File: config.mk
export PLATFORM = asap7
export DESIGN_NAME = rf_seq_ctrl_flat
export DESIGN_NICKNAME = d
export VERILOG_FILES = /design/src/rtl/sa_pkg.sv /design/src/rtl/rf_seq_ctrl_if.sv /design/src/rtl/rf_seq_cnt.sv /design/src/rtl/rf_seq_ctrl.sv /design/src/flat_wrapper.sv
export SDC_FILE = /design/constraint.sdc
export NUM_CORES = 1
export LEC_CHECK = 0
export BUFFER_PORTS_ARGS = -buffer_cell BUFx2_ASAP7_75t_R
export CORE_ASPECT_RATIO = 0.5
export CORE_MARGIN = 1.5
export CORE_UTILIZATION = 51
export CORNER = TC
export CTS_CLUSTER_DIAMETER = 5
export DETAILED_ROUTE_END_ITERATION = 8
export GPL_ROUTABILITY_DRIVEN = 0
export PLACE_DENSITY = 0.75
export SKIP_CTS_REPAIR_TIMING = 1
export SLEW_MARGIN = 25
export SYNTH_ARGS = -nofsm -noshare
export SYNTH_HDL_FRONTEND = slang
export SYNTH_HIERARCHICAL = 1
export SYNTH_MINIMUM_KEEP_SIZE = 0
export SYNTH_SLANG_ARGS = --single-unit
File: constraint.sdc
# times in ps, capacitances in fF
create_clock -name clk -period 271 [get_ports clk]
set_input_delay 27.1 -clock clk [delete_from_list [all_inputs] [get_ports clk]]
set_output_delay 27.1 -clock clk [all_outputs]
set_load 5 [all_outputs]
File: src/rtl/sa_pkg.sv
// Shared definitions for the systolic-array RF sequencer, RF and PE grid.
package sa_pkg;

    localparam int SA_N     = 8;
    localparam int SA_IDX_W = 5;

    typedef enum logic [2:0] {
        S_IDLE  = 3'd0,
        S_LOAD  = 3'd1,
        S_CLR   = 3'd2,
        S_COMP  = 3'd3,
        S_DRAIN = 3'd4,
        S_FIN   = 3'd5
    } rf_seq_state_t;

endpackage

File: src/rtl/rf_seq_ctrl_if.sv
// Row-load handshake plus RF / PE-array drive between host shim, sequencer and array.
interface rf_seq_ctrl_if #(
    parameter int IDX_W = sa_pkg::SA_IDX_W
);
    logic             ld_valid;
    logic             ld_ready;
    logic             rf_en;
    logic             write;
    logic [IDX_W-1:0] idx;
    logic             pe_clr;
    logic             pe_en;

    modport master (
        output ld_valid,
        input  ld_ready, rf_en, write, idx, pe_clr, pe_en
    );

    modport slave (
        input  ld_valid,
        output ld_ready, rf_en, write, idx, pe_clr, pe_en
    );
endinterface

File: src/rtl/rf_seq_cnt.sv
// Up-counter with synchronous clear (priority over enable) and terminal-count flag.
module rf_seq_cnt #(
    parameter int W  = 4,
    parameter int TC = 7
) (
    input  logic         clk,
    input  logic         rst_n,
    input  logic         clr,
    input  logic         en,
    output logic [W-1:0] cnt,
    output logic         tc
);

    always_ff @(posedge clk or negedge rst_n) begin
        if (!rst_n)   cnt <= '0;
        else if (clr) cnt <= '0;
        else if (en)  cnt <= cnt + 1'b1;
    end

    assign tc = (cnt == W'(TC));

endmodule

File: src/rtl/rf_seq_ctrl.sv
// Sequencer for the systolic-array RF: row load, PE clear, skewed compute sweep, drain.
//
// state   | meaning
// IDLE    | waiting for start, all outputs low
// LOAD    | accepting host rows, writing RF at idx = rows accepted
// CLR     | one-cycle PE accumulator clear
// COMP    | stepping idx 0..2N-2 through the skewed window
// DRAIN   | PE array advances DRAIN_CYC more cycles
// FIN     | one-cycle done pulse
module rf_seq_ctrl
    import sa_pkg::*;
#(
    parameter int N         = SA_N,
    parameter int IDX_W     = SA_IDX_W,
    parameter int DRAIN_CYC = 8
) (
    input  logic          clk,
    input  logic          rst_n,
    input  logic          start,
    input  logic          abort,
    rf_seq_ctrl_if.slave  bus,
    output logic          busy,
    output logic          done,
    output logic [2:0]    state
);

    localparam int LD_W = $clog2(N + 1);
    localparam int DR_W = $clog2(DRAIN_CYC + 1);

    if (2 * N - 1 > 2 ** IDX_W) begin : g_bad_idx_w
        $error("rf_seq_ctrl: IDX_W too narrow for 2*N-1 compute steps");
    end
    if (DRAIN_CYC < 1) begin : g_bad_drain
        $error("rf_seq_ctrl: DRAIN_CYC must be at least 1");
    end

    rf_seq_state_t state_q, state_d;
    logic [LD_W-1:0]  load_cnt;
    logic [IDX_W-1:0] step_cnt;
    logic [DR_W-1:0]  drain_cnt;
    logic load_tc, step_tc, drain_tc;
    logic accept;
    logic write_q, pe_clr_q, pe_en_q, busy_q, done_q;

    assign accept = (state_q == S_LOAD) && bus.ld_valid && !abort;

    rf_seq_cnt #(.W(LD_W), .TC(N - 1)) u_load_cnt (
        .clk   (clk),
        .rst_n (rst_n),
        .clr   ((state_q != S_LOAD) || abort || (accept && load_tc)),
        .en    (accept),
        .cnt   (load_cnt),
        .tc    (load_tc)
    );

    rf_seq_cnt #(.W(IDX_W), .TC(2 * N - 2)) u_step_cnt (
        .clk   (clk),
        .rst_n (rst_n),
        .clr   ((state_q != S_COMP) || abort || step_tc),
        .en    (state_q == S_COMP),
        .cnt   (step_cnt),
        .tc    (step_tc)
    );

    rf_seq_cnt #(.W(DR_W), .TC(DRAIN_CYC - 1)) u_drain_cnt (
        .clk   (clk),
        .rst_n (rst_n),
        .clr   ((state_q != S_DRAIN) || abort || drain_tc),
        .en    (state_q == S_DRAIN),
        .cnt   (drain_cnt),
        .tc    (drain_tc)
    );

    always_comb begin
        state_d = state_q;
        if (state_q != S_IDLE && abort) begin
            state_d = S_IDLE;
        end else begin
            case (state_q)
                S_IDLE:  if (start && !abort)     state_d = S_LOAD;
                S_LOAD:  if (accept && load_tc)   state_d = S_CLR;
                S_CLR:                            state_d = S_COMP;
                S_COMP:  if (step_tc)             state_d = S_DRAIN;
                S_DRAIN: if (drain_tc)            state_d = S_FIN;
                S_FIN:                            state_d = S_IDLE;
                default:                          state_d = S_IDLE;
            endcase
        end
    end

    // Outputs are registered from the next state so they line up with state_q.
    always_ff @(posedge clk or negedge rst_n) begin
        if (!rst_n) begin
            state_q  <= S_IDLE;
            write_q  <= 1'b0;
            pe_clr_q <= 1'b0;
            pe_en_q  <= 1'b0;
            busy_q   <= 1'b0;
            done_q   <= 1'b0;
        end else begin
            state_q  <= state_d;
            write_q  <= (state_d == S_LOAD);
            pe_clr_q <= (state_d == S_CLR);
            pe_en_q  <= (state_d == S_COMP) || (state_d == S_DRAIN);
            busy_q   <= (state_d != S_IDLE);
            done_q   <= (state_d == S_FIN);
        end
    end

    always_comb begin
        bus.idx = '0;
        if (state_q == S_LOAD)      bus.idx = IDX_W'(load_cnt);
        else if (state_q == S_COMP) bus.idx = step_cnt;
    end

    assign bus.ld_ready = (state_q == S_LOAD);
    assign bus.rf_en    = !abort && (((state_q == S_LOAD) && bus.ld_valid) || (state_q == S_COMP));
    assign bus.write    = write_q;
    assign bus.pe_clr   = pe_clr_q;
    assign bus.pe_en    = pe_en_q;
    assign busy         = busy_q;
    assign done         = done_q;
    assign state        = state_q;

endmodule

File: src/flat_wrapper.sv
// flat-port wrapper written by rule: the top's interface ports become plain ports
module rf_seq_ctrl_flat import sa_pkg::*;
#(
    parameter int N         = SA_N,
    parameter int IDX_W     = SA_IDX_W,
    parameter int DRAIN_CYC = 8
)
  (clk, rst_n, start, abort, busy, done, state, bus_ld_valid, bus_ld_ready, bus_rf_en, bus_write, bus_idx, bus_pe_clr, bus_pe_en);
  rf_seq_ctrl_if #(.IDX_W(IDX_W)) bus_i ();
  input  logic clk;
  input  logic rst_n;
  input  logic start;
  input  logic abort;
  output logic busy;
  output logic done;
  output logic [2:0] state;
  input wire logic [$bits(bus_i.ld_valid)-1:0] bus_ld_valid;
  output wire logic [$bits(bus_i.ld_ready)-1:0] bus_ld_ready;
  output wire logic [$bits(bus_i.rf_en)-1:0] bus_rf_en;
  output wire logic [$bits(bus_i.write)-1:0] bus_write;
  output wire logic [$bits(bus_i.idx)-1:0] bus_idx;
  output wire logic [$bits(bus_i.pe_clr)-1:0] bus_pe_clr;
  output wire logic [$bits(bus_i.pe_en)-1:0] bus_pe_en;
  assign bus_i.ld_valid = bus_ld_valid;
  assign bus_ld_ready = bus_i.ld_ready;
  assign bus_rf_en = bus_i.rf_en;
  assign bus_write = bus_i.write;
  assign bus_idx = bus_i.idx;
  assign bus_pe_clr = bus_i.pe_clr;
  assign bus_pe_en = bus_i.pe_en;
  rf_seq_ctrl #(.N(N), .IDX_W(IDX_W), .DRAIN_CYC(DRAIN_CYC)) u_core (.clk(clk), .rst_n(rst_n), .start(start), .abort(abort), .bus(bus_i), .busy(busy), .done(done), .state(state));
endmodule
==> flow_summary.yaml, run 1 <==
critical_path:
  critPathLaunchType: "flop"
  worst_setup_path_startpoint: "u_core/state[2]"
  critPathMaxStageDelay_ps: 80
  timing.rr.start: "u_core/state[0]"
  worstPathRequired_ps: 244
  crit_family: "flip-flops"
  critPathKind: "flop to output port"
  worst_setup_path_end_kind: "output port"
  crit_slowest_cell: "DFFASRHQNx1_ASAP7_75t_R"
  cell_chain_of_the_critical_path: "NAND2x2, OR2x6, INVx5, AND3x4, AO21x2, BUFx6f"
  critical_path.max_fanout: 7
  critPathArrivalTime_ps: 254
  worstPathBufferInverterCount: 2
detailed_routing:
  antenna_violating_nets_left: 0
  detail_route.wirelength_um: 358
  num_vias: 1423
  routed_via_density: 6.16
  wl_per_cell_um: 1.55
  drc: 0
  drt_iter0_markers: 29
  detail_route.first_pass.iterations: 3
clock_tree:
  reg_clk_slew_reported_paths_ps: 38
  clk_path_buf_depth: 2
  cts.sink_count: 21
  cts_root_buf: "BUFx2_ASAP7_75t_R"
  htreeDepth: 1
  clock_latency_ps: 49
  number_of_cts_inserted_buffers: 3
  tritoncts: "built"
floorplanning:
  die_height_um: 7.30
  die_width_um: 11.6
  row_count: 15
  floorplan.initialDensity_pct: 54.2
  io-pin-count: 20
  die_area_sq_um: 84.7
  floorplan_core_area_sq_um: 34.8
sta:
  worst-slew-pin-transition_ps: 57.2
  hold_viol_final: 0
  max-slew-margin-rel_pct: 82.1
  unrepaired_setup_endpoints_after_global_routing: "yes"
  setup_ws_ps: -10.1
  final.period_utilization_pct: 104
  skew_ps: 5.75
  clock.fmax_ghz: 3.56
  min_period_ps: 281
  finish_stage_setup_viols: 1
  finalMaxSlewViolations: 0
synthesis:
  synth-seq-area-share_pct: 42.2
  synthesis.instances: 139
  yosys.area.top_type_share_pct: 42.2
  synthesis.yosys.warnings: 36
  synth_area_sq_um: 18.9
  synth_top_cells_by_area: "DFFASRHQNx1_ASAP7_75t_R (42%), INVx1_ASAP7_75t_R (5.1%), OA21x2_ASAP7_75t_R (4.9%)"
  yosys.cell_types.count: 35
  synthDominantAreaCellType: "DFFASRHQNx1_ASAP7_75t_R"
  postSynthRegisterBits: 21
  syn_area_per_cell_sq_um: 0.136
cells_and_area:
  layout.core_utilization_pct: 70.8
  antenna_diode_count: 0
  syn2layout_area_growth_pct: 30.5
  layout.cell_area.non_filler_sq_um: 24.6
  fin_nets: 207
  post_route_cells_drive_above_1_share_pct: 47.8
flow_run:
  timing.max_cap.violations: 0
placement:
  dpl-instance-area_sq_um: 22.3
  numPortBuffers: 19
  place.detailed.hpwl_um: 269
status:
  violated_checks: "negative setup slack"
  outcome: "finished with violations"
pwr:
  irDropWorstVdd_v: 0.00297
  power.leakage_nw: 22.8
  p_per_area_nw_per_um2: 9740
grt:
  first_global_vias: 1236
  gr-usage-all-layers_pct: 5.00
  grt_remaining_overflow: 0
  wire_length_of_the_first_global_routing_pass_um: 533
  pin_count_of_the_biggest_net_entering_global_routing: 22
min_path:
  worstHoldPathType: "input port to async pin"
## cell usage after synthesis
cell type                 n
OR2x6_ASAP7_75t_R         2
AO32x1_ASAP7_75t_R        4
AND3x1_ASAP7_75t_R        7
BUFx6f_ASAP7_75t_R        2
INVx4_ASAP7_75t_R         1
AND3x4_ASAP7_75t_R        1
INVx2_ASAP7_75t_R         7
AND2x2_ASAP7_75t_R        6
OA21x2_ASAP7_75t_R        9
TIEHIx1_ASAP7_75t_R       4
DFFASRHQNx1_ASAP7_75t_R  21
AND2x4_ASAP7_75t_R        1
OR4x2_ASAP7_75t_R         2
AND3x2_ASAP7_75t_R        1
AO21x1_ASAP7_75t_R        6
OR4x1_ASAP7_75t_R         1
OR5x1_ASAP7_75t_R         2
AND5x1_ASAP7_75t_R        2
OA211x2_ASAP7_75t_R       2
INVx6_ASAP7_75t_R         1
NOR3x1_ASAP7_75t_R        1
AO221x2_ASAP7_75t_R       1
OR3x1_ASAP7_75t_R         5
AND4x1_ASAP7_75t_R        3
AND4x2_ASAP7_75t_R        1
AOI21x1_ASAP7_75t_R       1
INVx3_ASAP7_75t_R         2
NOR2x1_ASAP7_75t_R        7
NAND2x1_ASAP7_75t_R       4
OAI21x1_ASAP7_75t_R       1
XNOR2x2_ASAP7_75t_R       3
AO31x2_ASAP7_75t_R        2
INVx1_ASAP7_75t_R        22
AO21x2_ASAP7_75t_R        2
NAND2x2_ASAP7_75t_R       2
## metrics by stage
step                      TNS, ps  total power (W)  hold slack (ps)  worst slack [ps]  instances
after detailed placement        0         0.000167             44.1              14.3        211
after global routing        -35.8         0.000247             4.08             -16.9        231
after floorplan                 0         0.000143             5.94              1.02        156
final                       -10.1         0.000240             4.80             -10.1        231
after global placement          0         0.000167             43.8              15.5        211
after CTS                    -134         0.000221            -16.8             -44.5        215
## layout by cell type, fill, tap and decap left out, drive strengths merged
cell type	netlist	final
BUF	2	47
INV	33	33
DFFASRHQN	21	21
TIEHI	4	21
OA21	9	9
AND3	9	9
AO21	8	8
NOR2	7	7
AND2	7	7
NAND2	6	6
OR3	5	5
AO32	4	4
AND4	4	4
XNOR2	3	3
OR4	3	3
OR2	2	2
OR5	2	2
AND5	2	2
OA211	2	2
AO31	2	2
AO221	1	1
OAI21	1	1
AOI21	1	1
NOR3	1	1
## sequential cells by signal, indices dropped and copies added (netlist names)
signal                  cells
u_core/bus.pe_clr           1
u_core/u_step_cnt/cnt       5
u_core/bus.write            1
u_core/bus.pe_en            1
u_core/u_drain_cnt/cnt      4
u_core/u_load_cnt/cnt       4
u_core/busy                 1
u_core/state                3
u_core/done                 1
## power by group
part,internal (W),switching [W]
registers,0.0000645,0.00000385
logic,0.0000538,0.0000623
clock network,0.0000269,0.0000284
total,0.000145,0.0000946
## worst reg2reg max path: stages (launching register included)
cell and delay (ps):
DFFASRHQNx1_ASAP7_75t_R 75, BUFx3_ASAP7_75t_R 28, BUFx3_ASAP7_75t_R 19, BUFx3_ASAP7_75t_R 19, NAND2x2_ASAP7_75t_R 10, OR2x6_ASAP7_75t_R 30, INVx6_ASAP7_75t_R 12, AO221x2_ASAP7_75t_R 39
OA21x2_ASAP7_75t_R 24
## area by class of cell
class / count / area, sq um
Tie cell: 21 / 0.919
Fill cell: 167 / 10.2
Clock buffer: 4 / 0.423
Tap cell: 30 / 0.875
Inverter: 33 / 1.79
Multi-Input combinational cell: 79 / 8.94
Sequential cell: 21 / 7.96
Timing Repair Buffer: 43 / 3.70
## cell families after synthesis
group	Yosys count	share of synthesized area, %
xor gates and xnor gates	3	2.55
buffers and inverters	35	10.7
other	4	0.928
AOI/OAI and AO/OA	28	17.0
DFF	21	42.2
and+or+nand+nor	48	26.6
## layer usage
layer | GRT usage (%) | routed length [um] | up-vias
M7 | 0 | 0 | -
M6 | 0 | 0 | 0
M5 | 1.56 | 9 | 0
M4 | 1.79 | 36 | 15
M3 | 10.1 | 175 | 75
M2 | 11.0 | 137 | 770
M1 | - | - | 563
## worst paths after layout
| path | endpoint | cells past startpoint | slack (ps) |
|---|---|---|---|
| worst max register to register | u_core/bus.write | 8 | 3 |
| worst max-delay path | bus_rf_en | 6 | -10 |
| min in group clk | u_core/bus.pe_en | 3 | 5 |
| max in group asynchronous | u_core/u_drain_cnt/cnt[0] | 4 | 204 |
| worst min-delay path | u_core/u_step_cnt/cnt[4] | 3 | 5 |
| worst min register to register | u_core/u_drain_cnt/cnt[3] | 2 | 83 |
(Power assumes the default switching activity.)
==> run 2, diff against run 1 <==
ABC_AREA = 1   (was unset)
CORE_UTILIZATION = 52   (was 51)
PLACE_DENSITY = 0.76   (was 0.75)
==> run 2 against run 1 <==
The flow finishes with violations (negative hold slack, negative setup slack). Via count is 0.21% higher. Cell count up 6.9%. Worst setup slack got worse by 4.8 ps. Register-to-register slack worse by 11 ps. Clock skew shrank 1.9 ps. Sequential share of layout area decreased by 2.1 points. Total power fell by 2.8%. Clock power up 2%. Final area rose by 6.8%. Non-clock buffer count down 7. Wire length is 1.7% lower. Combinational power fell by 8%. Critical endpoint is now bus_idx[1].
==> flow_summary.yaml, run 2 <==
placement:
  numPortBuffers: 19
  place.detailed.hpwl_um: 290
  place_ws_ps: 12.6
  dpl-instance-area_sq_um: 24.5
floorplanning:
  die_width_um: 12.0
  io-pin-count: 20
  floorplan.initialDensity_pct: 54.3
  die_height_um: 7.48
  floorplan_core_area_sq_um: 38.5
  die_area_sq_um: 89.5
  row_count: 16
clock_tree:
  number_of_cts_inserted_buffers: 3
  clock_latency_ps: 48
  reg_clk_slew_reported_paths_ps: 38
  tritoncts: "built"
  clk_path_buf_depth: 2
  cts.sink_count: 21
  cts_root_buf: "BUFx2_ASAP7_75t_R"
  htreeDepth: 1
synthesis:
  synthesis.instances: 160
  synthesis.yosys.warnings: 36
  syn_area_per_cell_sq_um: 0.131
  synth_area_sq_um: 20.9
critical_path:
  timing.critical_path.depth: 6
  critical_path.max_fanout: 8
  worst_setup_path_end_kind: "output port"
  critPathMaxStageDelay_ps: 78
  cell_chain_of_the_critical_path: "BUFx3, INVx3, NAND2x2, NOR2x2, AO22x2, BUFx6f"
  critPathArrivalTime_ps: 259
  crit_slowest_cell: "DFFASRHQNx1_ASAP7_75t_R"
  worstRegToRegCells: 9
  crit_family: "flip-flops"
  worstPathRequired_ps: 244
  worstPathBufferInverterCount: 3
  critPathLaunchType: "flop"
  reg2reg_slack_ps: -8
  critPathKind: "flop to output port"
pwr:
  power.leakage_nw: 22.4
  irDropWorstVdd_v: 0.00348
  p_per_area_nw_per_um2: 8870
sta:
  worst-slew-pin-transition_ps: 99.1
  setup_ws_ps: -14.9
  final.period_utilization_pct: 106
  min_period_ps: 286
  hold_viol_final: 4
  whs_ps: -2.02
  unrepaired_setup_endpoints_after_global_routing: "yes"
  max-slew-margin-rel_pct: 69.0
  clock.fmax_ghz: 3.50
  finalMaxSlewViolations: 0
  finish_stage_setup_viols: 8
  skew_ps: 3.87
detailed_routing:
  wl_per_cell_um: 1.43
  antenna_violating_nets_left: 0
  num_vias: 1426
  detail_route.wirelength_um: 352
  drt_iter0_markers: 27
  routed_via_density: 5.77
  detail_route.first_pass.iterations: 2
  drc: 0
cells_and_area:
  layout.cells.most_common: "INVx1_ASAP7_75t_R"
  layout.cell_area.non_filler_sq_um: 26.3
  layout.cells.most_common_list: "INVx1_ASAP7_75t_R (23), NOR2x1_ASAP7_75t_R (21), DFFASRHQNx1_ASAP7_75t_R (21), TIEHIx1_ASAP7_75t_R (21), BUFx2_ASAP7_75t_R (17)"
  post_route_cells_drive_above_1_share_pct: 38.6
  largest_register_ff_count: 5
  layout.core_utilization_pct: 68.3
  antenna_diode_count: 0
  fin_nets: 221
  registers.top_by_ff_count: "u_core/u_step_cnt/cnt"
  reg.largest.list: "u_core/u_step_cnt/cnt x5, u_core/u_drain_cnt/cnt x4, u_core/u_load_cnt/cnt x4"
  syn2layout_area_growth_pct: 25.8
status:
  violated_checks: "negative hold slack, negative setup slack"
  outcome: "finished with violations"
grt:
  grt_remaining_overflow: 0
  pin_count_of_the_biggest_net_entering_global_routing: 22
  wire_length_of_the_first_global_routing_pass_um: 591
  gr-usage-all-layers_pct: 5.07
  gr-usage-m4_pct: 1.83
  m3_usage_in_global_routing_pct: 10.0
  groute.layer.m2.usage_pct: 11.5
  first_global_vias: 1323
  top_usage_layer: "M2"
flow_run:
  timing.max_cap.violations: 0
min_path:
  worstHoldPathType: "input port to async pin"
run 2: cell type report:
| type | instances | area, sq um |
|---|---|---|
| clock buffers | 4 | 0.423 |
| fillers | 217 | 12.2 |
| inverters | 40 | 2.23 |
| multi-input cells | 93 | 10.5 |
| flip-flops and latches | 21 | 7.96 |
| well taps | 32 | 0.933 |
| tie cells | 21 | 0.919 |
| repair buffers | 36 | 3.30 |
run 2: final timing paths:
check                                    startpoint                        end
min reg2reg                u_core/u_step_cnt/cnt[3]   u_core/u_step_cnt/cnt[3]
min                                           rst_n  u_core/u_drain_cnt/cnt[3]
max reg2reg                         u_core/state[1]  u_core/u_drain_cnt/cnt[2]
max                                 u_core/state[1]                 bus_idx[1]
min in group clk                              abort            u_core/state[2]
max in group asynchronous                     rst_n            u_core/state[0]
run 2: power breakdown:
part           switching (W)  internal [W]  total [W]  leakage (nW)
clock              0.0000296     0.0000269  0.0000565         0.512
sequential        0.00000492     0.0000645  0.0000695          3.04
combinational      0.0000728     0.0000344   0.000107          18.8
total               0.000107      0.000126   0.000233          22.4
run 2: per-stage QoR:
step	TNS [ps]	total power, W	cells
global placement	0	0.000169	234
detailed placement	0	0.000170	234
finish	-84.2	0.000233	247
floorplan	-0.139	0.000153	177
global route	-168	0.000242	247
CTS	-224	0.000224	238
run 2: routing by layer:
layer  share of wire, %  wire [um]
M2                   40        141
M3                   50        177
M4                  5.4         19
M5                  4.0         14
M6                    0          0
M7                    0          0
==> run 3, diff against run 2 <==
CORE_UTILIZATION = 51   (was 52)
SYNTH_HIERARCHICAL = unset   (was 1)
SYNTH_MINIMUM_KEEP_SIZE = unset   (was 0)
==> run 3 against run 2 <==
Count of clock-buffer cells in the layout stayed put. Worst setup slack better by 8.9 ps. Highest routed layer unchanged. Sequential power is 6.5% higher. The run still ends with negative hold slack, negative setup slack unresolved. Core utilization is 3.8 points higher. Global-route usage is 0.36 points lower. Clock power is 23% lower. Largest cell class is now sequential cells.
==> flow_summary.yaml, run 3 <==
clock_tree:
  cts_root_buf: "BUFx2_ASAP7_75t_R"
  number_of_cts_inserted_buffers: 3
  clk_path_buf_depth: 2
  tritoncts: "built"
  cts.sink_count: 21
  reg_clk_slew_reported_paths_ps: 38
  clock_latency_ps: 48
  htreeDepth: 1
synthesis:
  synth_top_cells_by_count: "INVx1_ASAP7_75t_R (27), DFFASRHQNx1_ASAP7_75t_R (21), NOR2x1_ASAP7_75t_R (14)"
  yosys.cell_count.top_type: "INVx1_ASAP7_75t_R"
  synth_area_sq_um: 16.9
  synth_top_flop_cell: "DFFASRHQNx1_ASAP7_75t_R"
  synth_top_cells_by_area: "DFFASRHQNx1_ASAP7_75t_R (47%), NOR2x1_ASAP7_75t_R (7.3%), INVx1_ASAP7_75t_R (7.0%)"
  synth-seq-area-share_pct: 47.2
  synth-async-reset-ratio_pct: 100
  yosys.area.top_type_share_pct: 47.2
  synthesis.instances: 125
  yosys.cell_types.count: 23
  synthDominantAreaCellType: "DFFASRHQNx1_ASAP7_75t_R"
  synthesis.yosys.warnings: 1
  postSynthRegisterBits: 21
  syn_area_per_cell_sq_um: 0.135
cells_and_area:
  fin_nets: 190
  layout.cells.most_common: "INVx1_ASAP7_75t_R"
  layout.cells.most_common_list: "INVx1_ASAP7_75t_R (25), BUFx3_ASAP7_75t_R (22), DFFASRHQNx1_ASAP7_75t_R (21), TIEHIx1_ASAP7_75t_R (21), BUFx2_ASAP7_75t_R (17)"
  reg.largest.list: "u_core.u_step_cnt.cnt x5, u_core.u_drain_cnt.cnt x4, u_core.u_load_cnt.cnt x4"
  registers.top_by_ff_count: "u_core.u_step_cnt.cnt"
  antenna_diode_count: 0
  largest_register_ff_count: 5
  syn2layout_area_growth_pct: 30.7
  post_route_cells_drive_above_1_share_pct: 33.2
critical_path:
  worstReg2RegEnd: "u_core.bus.pe_en"
  worstPathRequired_ps: 244
  critPathArrivalTime_ps: 250
  critPathLaunchType: "flop"
  reg2reg_slack_ps: 8
  critPathKind: "flop to output port"
  worstRegToRegCells: 8
  worst_setup_path_startpoint: "u_core.state[1]"
  setup.worst_path.end: "bus_idx[3]"
  timing.rr.start: "u_core.state[1]"
  worst_setup_path_end_kind: "output port"
  critical_path.max_fanout: 5
grt:
  first_global_vias: 1114
  wire_length_of_the_first_global_routing_pass_um: 481
  pin_count_of_the_biggest_net_entering_global_routing: 22
  grt_remaining_overflow: 0
  gr-usage-all-layers_pct: 4.71
floorplanning:
  die_width_um: 11.1
  floorplan.initialDensity_pct: 55.1
  row_count: 14
  io-pin-count: 20
  die_height_um: 7.07
  die_area_sq_um: 78.7
  floorplan_core_area_sq_um: 30.6
pwr:
  p_per_area_nw_per_um2: 11400
  fin_total_pwr_w: 0.000251
  irDropWorstVdd_v: 0.00292
  power.leakage_nw: 17.0
placement:
  numPortBuffers: 19
  place.detailed.hpwl_um: 231
  place_ws_ps: 11.3
sta:
  max-slew-margin-rel_pct: 71.1
  finish_stage_setup_viols: 6
  finalMaxSlewViolations: 0
  skew_ps: 5.19
  finalSetupTns_ps: -30.7
  min_period_ps: 277
  clock.fmax_ghz: 3.61
  worst-slew-pin-transition_ps: 92.3
  final.period_utilization_pct: 102
  hold_viol_final: 9
  unrepaired_setup_endpoints_after_global_routing: "yes"
  setup_ws_ps: -5.98
  whs_ps: -1.13
detailed_routing:
  routed_via_density: 5.62
  wl_per_cell_um: 1.42
  detail_route.wirelength_um: 302
  detail_route.first_pass.iterations: 2
  drc: 0
  antenna_violating_nets_left: 0
  drt_iter0_markers: 28
  num_vias: 1192
flow_run:
  timing.max_cap.violations: 0
status:
  violated_checks: "negative hold slack, negative setup slack"
  outcome: "finished with violations"
min_path:
  worstHoldPathType: "input port to async pin"
## run 3: through the flow
stage          cell area, sq um  std cells  util [%]
4_1_cts                    20.6        201      67.4
3_3_place_gp               20.4        197      66.5
6_report                   22.1        212      72.0
5_1_grt                    22.1        212      72.0
3_5_place_dp               20.4        197      66.5
2_1_floorplan              17.8        145         -
## run 3: area by class of cell
| cell class | instances | area, sq um |
|---|---|---|
| multi-input combinational | 72 | 7.52 |
| inverter | 29 | 1.39 |
| sequential | 21 | 7.96 |
| fill | 173 | 8.56 |
| tie | 21 | 0.919 |
| clock buffer | 4 | 0.292 |
| tap | 28 | 0.816 |
| timing repair buffer | 37 | 3.16 |
## run 3: worst min path at each step
stage / end / slack, ps / from / cells past startpoint
after floorplan: u_core.bus.pe_clr / 6 / rst_n / 0
after global placement: u_core.u_load_cnt.cnt[1] / 43 / rst_n / 1
after detailed placement: u_core.u_load_cnt.cnt[1] / 44 / rst_n / 1
after CTS: u_core.u_load_cnt.cnt[1] / -15 / rst_n / 1
after global routing: u_core.u_load_cnt.cnt[1] / 1 / rst_n / 2
final: u_core.u_load_cnt.cnt[1] / -1 / rst_n / 2
## run 3: critical path, stage by stage (launching register included)
cell	delay, ps
DFFASRHQNx1_ASAP7_75t_R	88
AND3x4_ASAP7_75t_R	40
BUFx6f_ASAP7_75t_R	19
AO32x1_ASAP7_75t_R	30
BUFx3_ASAP7_75t_R	24
## run 3: metal layers
metal	wire length (um)	up-vias	part of all wire (%)	GRT usage [%]
M7	0	-	0	0
M6	0	0	0	0
M5	12	0	4.0	1.58
M4	35	12	12	2.14
M3	141	68	47	9.29
M2	113	627	37	10.0
M1	-	485	-	-
## run 3: cells by family after synthesis
group / count (synthesis) / synth area share, %
AND/OR/NAND/NOR: 54 / 31.2
buffers and inverters: 31 / 9.41
flip-flops: 21 / 47.2
AO/OA/AOI/OAI: 18 / 12.0
other: 1 / 0.259
## run 3: where the power goes
part	total, W	leakage [nW]	internal [W]	switching [W]
combinational	0.000133	13.6	0.0000573	0.0000762
sequential	0.0000740	3.06	0.0000686	0.00000545
clock	0.0000434	0.273	0.0000151	0.0000283
total	0.000251	16.9	0.000141	0.000110
